File: src/rtl/rf_sched_pkg.sv
// Shared widths and types for the register-file writeback scheduler.
package rf_sched_pkg;

    localparam int unsigned XLEN      = 32;
    localparam int unsigned REG_IDX_W = 5;
    localparam int unsigned NUM_REGS  = 32;

    typedef logic [REG_IDX_W-1:0] reg_idx_t;
    typedef logic [NUM_REGS-1:0]  busy_vec_t;

endpackage

File: src/rtl/rf_wb_scheduler_if.sv
// Issue, writeback and register-file write signals of the writeback scheduler.
interface rf_wb_scheduler_if;
    import rf_sched_pkg::*;

    logic             issue_valid;
    reg_idx_t         issue_rs1_idx;
    reg_idx_t         issue_rs2_idx;
    logic             issue_uses_rs1;
    logic             issue_uses_rs2;
    reg_idx_t         issue_rd_idx;
    logic             issue_long;
    logic             issue_stall;

    logic             pipe_wb_valid;
    reg_idx_t         pipe_wb_rd;
    logic [XLEN-1:0]  pipe_wb_data;

    logic             lu_wb_valid;
    reg_idx_t         lu_wb_rd;
    logic [XLEN-1:0]  lu_wb_data;
    logic             lu_wb_ready;

    logic             rf_wen;
    reg_idx_t         rf_rd_idx;
    logic [XLEN-1:0]  rf_wdata;

    modport master (
        output issue_valid, issue_rs1_idx, issue_rs2_idx, issue_uses_rs1, issue_uses_rs2,
               issue_rd_idx, issue_long,
               pipe_wb_valid, pipe_wb_rd, pipe_wb_data,
               lu_wb_valid, lu_wb_rd, lu_wb_data,
        input  issue_stall, lu_wb_ready, rf_wen, rf_rd_idx, rf_wdata
    );

    modport slave (
        input  issue_valid, issue_rs1_idx, issue_rs2_idx, issue_uses_rs1, issue_uses_rs2,
               issue_rd_idx, issue_long,
               pipe_wb_valid, pipe_wb_rd, pipe_wb_data,
               lu_wb_valid, lu_wb_rd, lu_wb_data,
        output issue_stall, lu_wb_ready, rf_wen, rf_rd_idx, rf_wdata
    );

endinterface

File: src/rtl/rf_wb_arb.sv
// RF write-port mux (pipe has fixed priority) plus LU starvation counter and issue throttle.
// Optional RF_SCHED_PERF_EN adds the throttle_rise pulse used by the perf counters.
module rf_wb_arb
    import rf_sched_pkg::*;
#(
    parameter int unsigned STARVE_LIMIT = 8
) (
    input  logic            ACLK,
    input  logic            ARESETn,
    input  logic            pipe_wb_valid,
    input  reg_idx_t        pipe_wb_rd,
    input  logic [XLEN-1:0] pipe_wb_data,
    input  logic            lu_wb_valid,
    input  reg_idx_t        lu_wb_rd,
    input  logic [XLEN-1:0] lu_wb_data,
    output logic            lu_wb_ready,
    output logic            rf_wen,
    output reg_idx_t        rf_rd_idx,
    output logic [XLEN-1:0] rf_wdata,
    output logic            throttle
`ifdef RF_SCHED_PERF_EN
    ,
    output logic            throttle_rise
`endif
);

    localparam int unsigned STARVE_W = $clog2(STARVE_LIMIT + 1);

    logic                pipe_occ;
    logic                refused;
    logic                commit;
    logic                throttle_set;
    logic [STARVE_W-1:0] starve_q;

    // Port mux: a pipe write to x0 is not an occupant, so the LU may use that cycle.
    always_comb begin
        rf_wen    = 1'b0;
        rf_rd_idx = '0;
        rf_wdata  = '0;
        pipe_occ  = pipe_wb_valid & (pipe_wb_rd != '0);
        if (pipe_occ) begin
            rf_wen    = 1'b1;
            rf_rd_idx = pipe_wb_rd;
            rf_wdata  = pipe_wb_data;
        end else if (lu_wb_valid) begin
            rf_wen    = (lu_wb_rd != '0);
            rf_rd_idx = lu_wb_rd;
            rf_wdata  = lu_wb_data;
        end
    end

    assign lu_wb_ready  = ~pipe_occ;
    assign refused      = lu_wb_valid & pipe_occ;
    assign commit       = lu_wb_valid & ~pipe_occ;
    // Throttle lands on the same edge the starve count reaches the limit.
    assign throttle_set = refused & (starve_q == STARVE_W'(STARVE_LIMIT - 1));

    always_ff @(posedge ACLK) begin
        if (!ARESETn) begin
            starve_q <= '0;
            throttle <= 1'b0;
        end else begin
            if (!refused)
                starve_q <= '0;
            else if (starve_q != STARVE_W'(STARVE_LIMIT))
                starve_q <= starve_q + STARVE_W'(1);

            if (commit)
                throttle <= 1'b0;
            else if (throttle_set)
                throttle <= 1'b1;
        end
    end

`ifdef RF_SCHED_PERF_EN
    assign throttle_rise = throttle_set & ~throttle;
`endif

endmodule

File: src/rtl/rf_wb_scheduler.sv
// RF write-port scheduler and long-latency scoreboard for the single-write-port register file.
// Optional feature: define RF_SCHED_PERF_EN for stall-cycle and starve-event counters.
module rf_wb_scheduler
    import rf_sched_pkg::*;
#(
    parameter int unsigned MAX_OUTSTANDING = 4,
    parameter int unsigned STARVE_LIMIT    = 8
) (
    input  logic              ACLK,
    input  logic              ARESETn,
    rf_wb_scheduler_if.slave  bus,
    output busy_vec_t         busy_vec
`ifdef RF_SCHED_PERF_EN
    ,
    output logic [31:0]       perf_stall_cycles,
    output logic [31:0]       perf_starve_events
`endif
);

    localparam int unsigned CNT_W = $clog2(MAX_OUTSTANDING + 1);

    busy_vec_t   busy_q;
    busy_vec_t   busy_set;
    busy_vec_t   busy_clr;
    logic [CNT_W-1:0] outst_q;
    logic        throttle;
    logic        lu_commit;
    logic        outst_full;
    logic        haz;
    logic        accept;
`ifdef RF_SCHED_PERF_EN
    logic        throttle_rise;
`endif

    rf_wb_arb #(
        .STARVE_LIMIT (STARVE_LIMIT)
    ) u_arb (
        .ACLK          (ACLK),
        .ARESETn       (ARESETn),
        .pipe_wb_valid (bus.pipe_wb_valid),
        .pipe_wb_rd    (bus.pipe_wb_rd),
        .pipe_wb_data  (bus.pipe_wb_data),
        .lu_wb_valid   (bus.lu_wb_valid),
        .lu_wb_rd      (bus.lu_wb_rd),
        .lu_wb_data    (bus.lu_wb_data),
        .lu_wb_ready   (bus.lu_wb_ready),
        .rf_wen        (bus.rf_wen),
        .rf_rd_idx     (bus.rf_rd_idx),
        .rf_wdata      (bus.rf_wdata),
        .throttle      (throttle)
`ifdef RF_SCHED_PERF_EN
        ,
        .throttle_rise (throttle_rise)
`endif
    );

    assign lu_commit  = bus.lu_wb_valid & bus.lu_wb_ready;
    assign outst_full = (outst_q == CNT_W'(MAX_OUTSTANDING));

    // Hazards use the registered scoreboard, so a same-cycle commit does not release a reader.
    always_comb begin
        haz = (bus.issue_uses_rs1 & busy_q[bus.issue_rs1_idx])
            | (bus.issue_uses_rs2 & busy_q[bus.issue_rs2_idx])
            | busy_q[bus.issue_rd_idx]
            | (bus.issue_long & outst_full)
            | throttle;
        accept   = bus.issue_valid & ~haz & bus.issue_long;
        busy_set = '0;
        busy_clr = '0;
        if (accept && (bus.issue_rd_idx != '0))
            busy_set = busy_vec_t'(1) << bus.issue_rd_idx;
        if (lu_commit && (bus.lu_wb_rd != '0))
            busy_clr = busy_vec_t'(1) << bus.lu_wb_rd;
    end

    assign bus.issue_stall = bus.issue_valid & haz;
    assign busy_vec        = busy_q;

    always_ff @(posedge ACLK) begin
        if (!ARESETn) begin
            busy_q  <= '0;
            outst_q <= '0;
        end else begin
            busy_q <= (busy_q & ~busy_clr) | busy_set;
            case ({accept, lu_commit})
                2'b10:   outst_q <= outst_q + CNT_W'(1);
                2'b01:   outst_q <= outst_q - CNT_W'(1);
                default: outst_q <= outst_q;
            endcase
        end
    end

    // Protocol checks on the outstanding counter.
    always_ff @(posedge ACLK) begin
        if (ARESETn) begin
            assert (!(lu_commit && (outst_q == '0)))
                else $error("rf_wb_scheduler: LU commit with no outstanding op");
            assert (!(accept && !lu_commit && outst_full))
                else $error("rf_wb_scheduler: outstanding count overflow");
        end
    end

`ifdef RF_SCHED_PERF_EN
    logic [31:0] stall_cnt_q;
    logic [31:0] starve_ev_q;

    always_ff @(posedge ACLK) begin
        if (!ARESETn) begin
            stall_cnt_q <= '0;
            starve_ev_q <= '0;
        end else begin
            if (bus.issue_stall && (stall_cnt_q != '1))
                stall_cnt_q <= stall_cnt_q + 32'd1;
            if (throttle_rise && (starve_ev_q != '1))
                starve_ev_q <= starve_ev_q + 32'd1;
        end
    end

    assign perf_stall_cycles  = stall_cnt_q;
    assign perf_starve_events = starve_ev_q;
`endif

endmodule
File: src/flat_wrapper.sv
// flat-port wrapper written by rule: the top's interface ports become plain ports
module rf_wb_scheduler_flat import rf_sched_pkg::*;
#(
    parameter int unsigned MAX_OUTSTANDING = 4,
    parameter int unsigned STARVE_LIMIT    = 8
)
  (ACLK, ARESETn, busy_vec, bus_issue_valid, bus_issue_rs1_idx, bus_issue_rs2_idx, bus_issue_uses_rs1, bus_issue_uses_rs2, bus_issue_rd_idx, bus_issue_long, bus_pipe_wb_valid, bus_pipe_wb_rd, bus_pipe_wb_data, bus_lu_wb_valid, bus_lu_wb_rd, bus_lu_wb_data, bus_issue_stall, bus_lu_wb_ready, bus_rf_wen, bus_rf_rd_idx, bus_rf_wdata);
  rf_wb_scheduler_if bus_i ();
  input  logic ACLK;
  input  logic ARESETn;
  output busy_vec_t busy_vec;
  input wire logic [$bits(bus_i.issue_valid)-1:0] bus_issue_valid;
  input wire logic [$bits(bus_i.issue_rs1_idx)-1:0] bus_issue_rs1_idx;
  input wire logic [$bits(bus_i.issue_rs2_idx)-1:0] bus_issue_rs2_idx;
  input wire logic [$bits(bus_i.issue_uses_rs1)-1:0] bus_issue_uses_rs1;
  input wire logic [$bits(bus_i.issue_uses_rs2)-1:0] bus_issue_uses_rs2;
  input wire logic [$bits(bus_i.issue_rd_idx)-1:0] bus_issue_rd_idx;
  input wire logic [$bits(bus_i.issue_long)-1:0] bus_issue_long;
  input wire logic [$bits(bus_i.pipe_wb_valid)-1:0] bus_pipe_wb_valid;
  input wire logic [$bits(bus_i.pipe_wb_rd)-1:0] bus_pipe_wb_rd;
  input wire logic [$bits(bus_i.pipe_wb_data)-1:0] bus_pipe_wb_data;
  input wire logic [$bits(bus_i.lu_wb_valid)-1:0] bus_lu_wb_valid;
  input wire logic [$bits(bus_i.lu_wb_rd)-1:0] bus_lu_wb_rd;
  input wire logic [$bits(bus_i.lu_wb_data)-1:0] bus_lu_wb_data;
  output wire logic [$bits(bus_i.issue_stall)-1:0] bus_issue_stall;
  output wire logic [$bits(bus_i.lu_wb_ready)-1:0] bus_lu_wb_ready;
  output wire logic [$bits(bus_i.rf_wen)-1:0] bus_rf_wen;
  output wire logic [$bits(bus_i.rf_rd_idx)-1:0] bus_rf_rd_idx;
  output wire logic [$bits(bus_i.rf_wdata)-1:0] bus_rf_wdata;
  assign bus_i.issue_valid = bus_issue_valid;
  assign bus_i.issue_rs1_idx = bus_issue_rs1_idx;
  assign bus_i.issue_rs2_idx = bus_issue_rs2_idx;
  assign bus_i.issue_uses_rs1 = bus_issue_uses_rs1;
  assign bus_i.issue_uses_rs2 = bus_issue_uses_rs2;
  assign bus_i.issue_rd_idx = bus_issue_rd_idx;
  assign bus_i.issue_long = bus_issue_long;
  assign bus_i.pipe_wb_valid = bus_pipe_wb_valid;
  assign bus_i.pipe_wb_rd = bus_pipe_wb_rd;
  assign bus_i.pipe_wb_data = bus_pipe_wb_data;
  assign bus_i.lu_wb_valid = bus_lu_wb_valid;
  assign bus_i.lu_wb_rd = bus_lu_wb_rd;
  assign bus_i.lu_wb_data = bus_lu_wb_data;
  assign bus_issue_stall = bus_i.issue_stall;
  assign bus_lu_wb_ready = bus_i.lu_wb_ready;
  assign bus_rf_wen = bus_i.rf_wen;
  assign bus_rf_rd_idx = bus_i.rf_rd_idx;
  assign bus_rf_wdata = bus_i.rf_wdata;
  rf_wb_scheduler #(.MAX_OUTSTANDING(MAX_OUTSTANDING), .STARVE_LIMIT(STARVE_LIMIT)) u_core (.ACLK(ACLK), .ARESETn(ARESETn), .bus(bus_i), .busy_vec(busy_vec));
endmodule
File: config.mk
export PLATFORM = ihp-sg13g2
export DESIGN_NAME = rf_wb_scheduler_flat
export DESIGN_NICKNAME = d
export VERILOG_FILES = /design/src/rtl/rf_sched_pkg.sv /design/src/rtl/rf_wb_scheduler_if.sv /design/src/rtl/rf_wb_arb.sv /design/src/rtl/rf_wb_scheduler.sv /design/src/flat_wrapper.sv
export SDC_FILE = /design/constraint.sdc
export NUM_CORES = 1
export LEC_CHECK = 0
export BUFFER_PORTS_ARGS = -buffer_cell sg13g2_buf_2
export CAP_MARGIN = 20
export CORE_UTILIZATION = 40
export CTS_CLUSTER_SIZE = 8
export DETAILED_ROUTE_END_ITERATION = 6
export GPL_TIMING_DRIVEN = 0
export PLACE_DENSITY = 0.65
export SLEW_MARGIN = 20
export SYNTH_ARGS = -nofsm -noshare
export SYNTH_HDL_FRONTEND = slang
export SYNTH_SLANG_ARGS = --single-unit
export TNS_END_PERCENT = 10
File: constraint.sdc
create_clock -name ACLK -period 1.57 [get_ports ACLK]
set_input_delay 0.157 -clock ACLK [delete_from_list [all_inputs] [get_ports ACLK]]
set_output_delay 0.157 -clock ACLK [all_outputs]
set_load 0.02 [all_outputs]
==> impl_metrics.json, run 1 <==
{
  "ys_types": 33,
  "post-route-util_pct": 57.34,
  "pwr_density_cell_nw_per_um2": 277.2,
  "maxSlewHeadroom_pct": 85.80,
  "violations": "setup timing",
  "required_ns": 1.67,
  "dr.pass1.iters": 4,
  "synthTopCellsByArea": "dfrbpq_1 30%, mux4_1 9.7%, o21ai_1 9.7%",
  "first_global_vias": 4240,
  "post-route-period-util_pct": 101.5,
  "cap_violations": 0,
  "antenna_cells": 0,
  "whs_ns": 0.1476,
  "nNetsFinal": 784,
  "worst_pin_slew_ns": 0.3561,
  "yosysSeqAreaShare_pct": 30.34,
  "hold_path.class": "primary input to flop",
  "dr.first_iter.drc_count": 222,
  "die_area_sq_um": 25750,
  "syn_area_sq_um": 6298,
  "grt_max_degree": 9,
  "fin_skew_ns": 0.006357,
  "fmax_ghz": 0.6273,
  "cts_hold_buf": 0,
  "htreeDepth": 3,
  "route.detailed.drc": 0,
  "nFillCells": 874,
  "netlist_instances": 441,
  "core_area_sq_um": 15100,
  "initial_core_util_pct": 41.72,
  "insertion_delay_ns": 0.23,
  "worstSetupEndpointType": "flop",
  "track_usage_pct": 10.08,
  "die_h_microns": 160.5,
  "synth_xor_area_share_pct": 0.9220,
  "yosys_warnings": 1,
  "numPortBuffers": 156,
  "dp_hpwl_mm": 16.22,
  "synth_mux_area_share_pct": 17.17,
  "cts_made_buffers": 9,
  "hold_viol": 0,
  "grt_pass1_wl_mm": 29.30,
  "pre_cts_slack_ns": -0.5140,
  "io_pins": 169,
  "core.rowCount": 32,
  "worst_slack_ns": -0.02425,
  "n_tap_cell": 0,
  "synth_compound_area_share_pct": 16.71,
  "die_w_microns": 160.5,
  "wire_per_inst_microns": 28.59,
  "clock-root-buffer": "buf_4",
  "yosysTopAreaCellShare_pct": 30.34,
  "synth_comb_area_leader": "simple AND/OR/NAND/NOR gates",
  "start_kind": "primary input",
  "overflow": 0,
  "cts_tree": "built",
  "drv_fanout": 0,
  "slew_viol_final": 0,
  "via_per_inst": 5.904,
  "antenna_found_initial": 0,
  "vias": 4050,
  "yosys.area_share.simple_pct": 25.15,
  "outcome": "finished, violations left",
  "synth_common_cells": "81 x nand2_1, 67 x o21ai_1, 39 x dfrbpq_1",
  "crit_fanout": 8,
  "synth_top_cell_by_area": "dfrbpq_1",
  "ys.flop_type": "dfrbpq_1",
  "yosysMostFrequentCell": "nand2_1",
  "syn_avg_cell_area_sq_um": 14.28,
  "clockBufferDepth": 2,
  "drt_wl_total_mm": 19.62,
  "ir_drop_mv": 3.417,
  "gp_congestion": 0.6441,
  "ant_nets": 0,
  "cellLeakagePower_nw": 453.4,
  "crit_type": "primary input to flop",
  "crit_arrival_ns": 1.69,
  "synth_seq_cells": 39,
  "clk_pin_slew_ns": 0.04,
  "setup_viol_count_final": 3,
  "area_growth_syn_to_layout_pct": 37.45,
  "rsz0062_at_grt": "yes",
  "drive_above_1_share_pct": 33.38,
  "cts.sinks": 39,
  "fin_crit_ns": 1.594
}
logic make-up (layout without fill, tap and decap cells):
group,Yosys count,after routing
AO/OA/AOI/OAI,112,112
XOR/XNOR,4,4
buffers and inverters,56,263
flip-flops,39,39
multiplexers,42,42
other,2,40
AND/OR/NAND/NOR,186,186
where the power goes:
| group | internal, mW | switching (mW) | total, mW |
|---|---|---|---|
| Clock | 0.212 | 0.225 | 0.437 |
| Combinational | 0.290 | 0.300 | 0.590 |
| Sequential | 1.36 | 0.00924 | 1.37 |
repair_timing:
action	4_1_cts	5_1_grt
endpoints found under the setup margin	34	57
setup buffers	11	3
gates resized for setup	40	16
pin swaps	7	7
layer usage:
metal,wire length (microns),global-route usage [%],vias to the layer above
Metal5,6,0,-
Metal4,585,0.1054,2
Metal3,9795,17.58,107
Metal2,9229,23.21,1878
Metal1,-,-,2063
layout make-up:
type	instances	area, sq um	share of cell area, %
Inverter	18	99.79	1.153
Timing Repair Buffer	197	1871	21.61
Tie cell	40	290.3	3.354
Sequential cell	39	1960	22.64
Clock inverter	1	5.443	0.06288
Clock buffer	9	130.6	1.509
Buffer	38	497.1	5.743
Multi-Input combinational cell	344	3803	43.93
critical path, stage by stage:
cell,delay [ns]
buf_16,0.06
buf_4,0.09
buf_1,0.16
mux2_1,0.20
mux4_1,0.19
nand2_1,0.06
nand4_1,0.10
a221oi_1,0.12
buf_4,0.17
buf_8,0.09
buf_16,0.07
nand3_1,0.11
a21oi_2,0.11
state kept, by name, indices dropped and copies added (netlist names):
signal	cells
u_core.busy_vec	31
u_core.outst_q	3
u_core.u_arb.starve_q	4
u_core.u_arb.throttle	1
placed cells by master, fill, tap and decap left out, types with 4 or more instances in the layout:
master	instances
nor2b_1	6
nand2_1	81
inv_1	18
a221oi_1	4
a21oi_1	32
buf_1	49
a21oi_2	4
o21ai_1	67
mux4_1	16
buf_2	168
buf_16	5
nor2_1	11
dfrbpq_2	27
nand2b_1	9
a22oi_1	5
nor3_1	10
nand3_1	34
tiehi	39
buf_4	14
and3_1	4
nand4_1	13
and2_1	8
dfrbpq_1	12
buf_8	8
mux2_1	26
path summary, 6_finish.rpt:
kind,startpoint,end,slack (ns),cells past startpoint
max,bus_issue_rd_idx[0],u_core.busy_vec[9],-0.02,13
min,ARESETn,u_core.outst_q[0],0.15,2
max reg2reg,u_core.busy_vec[20],u_core.busy_vec[9],-0.02,10
min reg2reg,u_core.u_arb.starve_q[0],u_core.u_arb.starve_q[0],0.30,1
metrics by stage:
stage                     total power [mW]  area, sq um  std cells  setup TNS [ns]
final                                2.400         8657        686        -0.03951
after global placement               1.908         7989        635         -0.4717
after global routing                 2.496         8657        686          -2.901
after detailed placement             1.935         8185        662          -14.69
after CTS                            2.389         8529        683        -0.01847
after floorplan                      1.715         6574        479               0
Power figures use the tool's default switching activity.
==> inputs of run 2 (changes only) <==
Settings changed: ABC_AREA from default to 1, GPL_TIMING_DRIVEN 0 to default, PLACE_DENSITY 0.65 to 0.64.
==> impl_metrics.json, run 2 <==
{
  "grt_use_metal2_pct": 26.62,
  "clock-root-buffer": "buf_4",
  "gp_congestion": 0.6242,
  "netlist_instances": 618,
  "syn_area_sq_um": 6898,
  "multi_input_area_sq_um": 3881,
  "required_ns": 1.41,
  "setup_viol_count_final": 2,
  "cp_cell_sequence": "buf_8 -> nand2_1 -> nand3_1 -> nand3_1 -> nand2_2 -> nand2_1 -> nand3_1 -> nand3_1 -> buf_1 -> nand3_1 -> buf_1 -> and2_1 -> buf_8",
  "n_tap_cell": 0,
  "overflow": 0,
  "dp_hpwl_mm": 18.74,
  "fin_skew_ns": 0.006324,
  "p_switching_uw": 582.7,
  "crit_arrival_ns": 1.45,
  "p_comb_share_pct": 23.8,
  "core.rowCount": 34,
  "clk_pin_slew_ns": 0.05,
  "internal_power_mw": 1.805,
  "yosysSeqAreaShare_pct": 27.70,
  "maxSlewHeadroom_pct": 88.20,
  "vias": 4972,
  "regToRegSetupSlack_ns": -0.01,
  "finalInstanceArea_sq_um": 9370,
  "die_area_sq_um": 27660,
  "start_kind": "flop",
  "outcome": "finished, violations left",
  "track_usage_pct": 10.62,
  "use_metal3_pct": 16.73,
  "htreeDepth": 3,
  "yosys_warnings": 1,
  "antenna_found_initial": 0,
  "ir_drop_mv": 9.189,
  "p_clk_share_pct": 19.0,
  "regArea_sq_um": 1961,
  "ys.flop_type": "dfrbpq_1",
  "ant_nets": 0,
  "nFillCells": 1037,
  "cp-endpoint": "bus_issue_stall",
  "synth_seq_cells": 39,
  "report.power.total_mw": 2.389,
  "worstSetupEndpointType": "primary output",
  "final_cell_mix": "179 x buf_2, 131 x nand2_1, 83 x inv_1",
  "cellLeakagePower_nw": 507.4,
  "layout_commonest_cell": "buf_2",
  "first_global_vias": 4814,
  "swShare_pct": 24.40,
  "cpPeakStageDelay_ns": 0.20,
  "drt_wl_total_mm": 22.15,
  "cts_made_buffers": 9,
  "post-route-period-util_pct": 102.6,
  "io_pins": 169,
  "synth_common_cells": "134 x nand2_1, 85 x inv_1, 69 x o21ai_1",
  "worstReg2RegEnd": "u_core.busy_vec[23]",
  "cts.sinks": 39,
  "synth_top_cell_by_area": "dfrbpq_1",
  "area_growth_syn_to_layout_pct": 35.82,
  "hold_viol": 0,
  "fmax_ghz": 0.6209,
  "cts_hold_buf": 0,
  "hold_path.class": "primary input to flop",
  "startpoint": "u_core.busy_vec[6]",
  "antenna_cells": 0,
  "drive_above_1_share_pct": 30.73,
  "critPathSlowestCell": "dfrbpq_2",
  "grt_pass1_wl_mm": 33.38,
  "synthTopCellsByArea": "dfrbpq_1 28%, nand2_1 14%, o21ai_1 9.1%",
  "dr.pass1.iters": 5,
  "dr.first_iter.drc_count": 417,
  "grt_max_degree": 9,
  "clockBufferDepth": 2,
  "ys_types": 30,
  "yosysMostFrequentCell": "nand2_1",
  "worst_pin_slew_ns": 0.2959,
  "die_w_microns": 166.3,
  "numPortBuffers": 167,
  "rsz0062_at_grt": "yes",
  "slew_viol_final": 0,
  "pwr_density_cell_nw_per_um2": 254.9,
  "placed_area_sq_um": 8969,
  "via_per_inst": 5.555,
  "wire_per_inst_microns": 24.75,
  "insertion_delay_ns": 0.22,
  "initial_core_util_pct": 40.96,
  "largest_reg_flops": 31,
  "cpMostUsedCell": "nand3_1",
  "drv_fanout": 0,
  "seqPwrFrac_pct": 57.2,
  "syn_avg_cell_area_sq_um": 11.16,
  "worstReg2RegStart": "u_core.busy_vec[12]",
  "crit_fanout": 4,
  "die_h_microns": 166.3,
  "crit_type": "flop to primary output",
  "worst_slack_ns": -0.04057,
  "route.detailed.drc": 0,
  "rr_worst_depth": 16,
  "violations": "setup timing",
  "core_area_sq_um": 16840,
  "yosysTopAreaCellShare_pct": 27.70,
  "nNetsFinal": 993,
  "fin_crit_ns": 1.611,
  "grtUsagemetal4_pct": 0.3110,
  "cap_violations": 0,
  "busiest_layer": "Metal2",
  "cts_tree": "built"
}
==> run 2: changes by cell type in the layout (fill, tap and decap cells not counted), moves of 11 or more <==
| cell | delta |
|---|---|
| mux2_1 | -26 |
| nor4_1 | +13 |
| inv_1 | +65 |
| nand3_1 | +33 |
| buf_1 | +26 |
| nand2_2 | +11 |
| mux4_1 | -16 |
| nand2_1 | +50 |
| buf_2 | +11 |
| a21oi_1 | +23 |
| nor2_1 | +18 |
| nand4_1 | +17 |
==> run 2: logic make-up after synthesis <==
logic type	synth area share, %
buffers and inverters	16.33
and+or+nand+nor	38.51
xor gates and xnor gates	0.2104
DFF	27.70
other	0.2104
AOI/OAI and AO/OA	17.04
==> run 2: repair_timing <==
item,CTS,global route
pin swaps,2,10
resized for setup,28,24
setup buffers,2,8
endpoints found under the hold margin,0,0
setup endpoints to repair,13,43
==> run 2: how the worst min path moves through the flow <==
| stage | to | cells after the start | start |
|---|---|---|---|
| global placement | u_core.u_arb.starve_q[0] | 1 | u_core.u_arb.starve_q[0] |
| floorplan | u_core.outst_q[2] | 2 | ARESETn |
| detailed placement | u_core.u_arb.starve_q[0] | 1 | u_core.u_arb.starve_q[0] |
| finish | u_core.outst_q[2] | 3 | ARESETn |
| global route | u_core.outst_q[2] | 3 | ARESETn |
| CTS | u_core.outst_q[2] | 3 | ARESETn |
==> run 2: area by class of cell <==
cell class / instances / area share (%)
Tie cell: 40 / 3.098
Clock inverter: 1 / 0.05809
Sequential cell: 39 / 20.93
Timing Repair Buffer: 271 / 27.13
Inverter: 94 / 5.964
Multi-Input combinational cell: 441 / 41.42
Clock buffer: 9 / 1.394
==> run 2: power by group through the flow <==
stage	Clock (mW)	Sequential (mW)	Combinational [mW]
after global placement	0	1.38	0.534
final	0.454	1.37	0.568
after detailed placement	0	1.38	0.545
after CTS	0.462	1.37	0.549
after global routing	0.515	1.37	0.618
after floorplan	0	1.38	0.319
==> run 2: metrics by stage <==
step	hold slack [ns]	TNS [ns]	setup WS (ns)	util (%)	instances
final	0.09998	-0.05405	-0.04057	55.63	895
after global routing	0.07481	-2.919	-0.1674	55.63	895
after CTS	0.08982	-0.02678	-0.02678	54.76	888
after detailed placement	0.2688	-2.444	-0.1462	53.25	876
after global placement	0.2682	-1.068	-0.08427	53.25	876
after floorplan	0.2428	0	0.1531	-	656
==> run 2: worst max-delay path, delay by kind of cell (launching register included) <==
kind / cells / cell delay (ns)
AND/OR/NAND/NOR: 9 / 0.68
flip-flops: 1 / 0.20
buffers and inverters: 4 / 0.35
==> run 2: metal layers <==
layer	routed length [microns]	vias to the layer above
Metal2	10640	2199
Metal1	-	2573
Metal5	19	-
Metal3	10200	196
Metal4	1286	4
==> inputs of run 3 (changes only) <==
Settings changed: ABC_AREA 1 to default, PLACE_DENSITY 0.64 to 0.65.
==> impl_metrics.json, run 3 (synthesized netlist as in run 1, its figures left out) <==
{
  "fmax_ghz": 0.6141,
  "pre_cts_slack_ns": -0.2371,
  "grt_pass1_wl_mm": 29.77,
  "worst_slack_ns": -0.05832,
  "drt_wl_total_mm": 19.64,
  "setup_viol_count_final": 25,
  "finalInstanceArea_sq_um": 8539,
  "hold_viol": 0,
  "route.detailed.drc": 0,
  "report.power.total_mw": 2.371,
  "rsz0062_at_grt": "yes",
  "largest_reg_flops": 31,
  "cpPeakStageDelay_ns": 0.24,
  "numPortBuffers": 167,
  "crit_type": "flop to flop",
  "cts_tree": "built",
  "cellLeakagePower_nw": 448.2,
  "post-route-util_pct": 56.56,
  "die_w_microns": 160.5,
  "fin_skew_ns": 0.01031,
  "final_cell_mix": "177 x buf_2, 80 x nand2_1, 69 x buf_1",
  "io_pins": 169,
  "clockBufferDepth": 2,
  "pwr_density_cell_nw_per_um2": 277.6,
  "required_ns": 1.67,
  "dp_hpwl_mm": 16.47,
  "grt_use_metal2_pct": 23.14,
  "core.rowCount": 32,
  "fin_crit_ns": 1.628,
  "gp_congestion": 0.6454,
  "wire_per_inst_microns": 27.89,
  "nNetsFinal": 802,
  "antenna_found_initial": 0,
  "area_growth_syn_to_layout_pct": 35.58,
  "dr.first_iter.drc_count": 189,
  "track_usage_pct": 10.21,
  "worst_pin_slew_ns": 0.3842,
  "initial_core_util_pct": 41.72,
  "worstSetupEndpointType": "flop",
  "ant_nets": 0,
  "clock-root-buffer": "buf_4",
  "drive_above_1_share_pct": 31.11,
  "cts_hold_buf": 0,
  "layout_commonest_cell": "buf_2",
  "hold_path.class": "primary input to flop",
  "numPlacedInstances": 686,
  "nFillCells": 900,
  "first_global_vias": 4286,
  "outcome": "finished, violations left",
  "busiest_layer": "Metal2",
  "start_kind": "flop",
  "core_area_sq_um": 15100,
  "stdcell_count": 704,
  "placed_area_sq_um": 8254,
  "insertion_delay_ns": 0.23,
  "crit_fanout": 8,
  "cap_violations": 0,
  "use_metal3_pct": 18.16,
  "critPathSlowestCell": "dfrbpq_1",
  "die_h_microns": 160.5,
  "post-route-period-util_pct": 103.7,
  "setup-tns-final_ns": -0.9380,
  "clk_pin_slew_ns": 0.05,
  "slew_viol_final": 0,
  "grt_max_degree": 9,
  "drv_fanout": 0,
  "htreeDepth": 3,
  "grtUsagemetal4_pct": 0.03514,
  "overflow": 0,
  "crit_arrival_ns": 1.73,
  "n_tap_cell": 0,
  "via_per_inst": 5.797,
  "maxSlewHeadroom_pct": 84.68,
  "cp_cell_sequence": "mux2_1 -> or3_1 -> nand4_1 -> nand4_1 -> a221oi_1 -> buf_4 -> buf_8 -> buf_8 -> nand3_1 -> a21oi_1",
  "antenna_cells": 0,
  "die_area_sq_um": 25750,
  "vias": 4081,
  "whs_ns": 0.1200,
  "dr.pass1.iters": 4,
  "cts_made_buffers": 9,
  "ir_drop_mv": 3.674,
  "cts.sinks": 39,
  "violations": "setup timing"
}
==> run 3: cell count changes in the layout (fill, tap and decap cells not counted), moves of 9 or more <==
cell / previous run / this run
nand3_1: 67 / 34
nor2_1: 29 / 11
a21oi_1: 55 / 33
nand4_1: 30 / 13
inv_1: 83 / 18
nand2_1: 131 / 80
nor4_1: 13 / 1
nor2_2: 10 / 1
buf_8: 14 / 4
mux2_1: 0 / 26
nand2_2: 11 / 1
mux4_1: 0 / 16
==> run 3: what timing repair did <==
| action | 4_1_cts | 5_1_grt |
|---|---|---|
| pin swaps | 5 | 4 |
| endpoints found under the setup margin | 30 | 35 |
| setup buffers | 5 | 3 |
| gates resized for setup | 16 | 11 |
==> run 3: metal layers <==
layer | vias to the layer above | routed length [microns]
Metal3 | 94 | 9981
Metal2 | 1890 | 9158
Metal1 | 2095 | -
Metal4 | 2 | 481
Metal5 | - | 14
==> run 3: path summary, 6_finish.rpt <==
check                              to                startpoint  slack, ns  cells after the start
min                 u_core.outst_q[0]                   ARESETn       0.12                      2
max reg2reg       u_core.busy_vec[28]       u_core.busy_vec[28]      -0.06                     10
max               u_core.busy_vec[28]       u_core.busy_vec[28]      -0.06                     10
min reg2reg  u_core.u_arb.starve_q[0]  u_core.u_arb.starve_q[0]       0.31                      1
==> run 3: area by class of cell <==
class                   instances  area [sq um]  share of cell area [%]
multi-input cells             344          3790                   44.39
repair buffers                253          2275                   26.65
flip-flops and latches         39          1947                   22.80
tie cells                      40         290.3                   3.400
clock buffers                   9         130.6                   1.530
inverters                      18         99.79                   1.169
clock inverters                 1         5.443                 0.06375
==> run 3: critical path, delay by kind of cell, from the launching register on <==
family          cells  cell delay (ns)
compound gates      2             0.32
buf+inv             3             0.36
flops               1             0.24
mux                 1             0.14
simple gates        4             0.44
==> run 3: report_power, final <==
part	switching [mW]	internal (mW)
clock network	0.233	0.212
registers	0.00947	1.36
logic	0.292	0.261
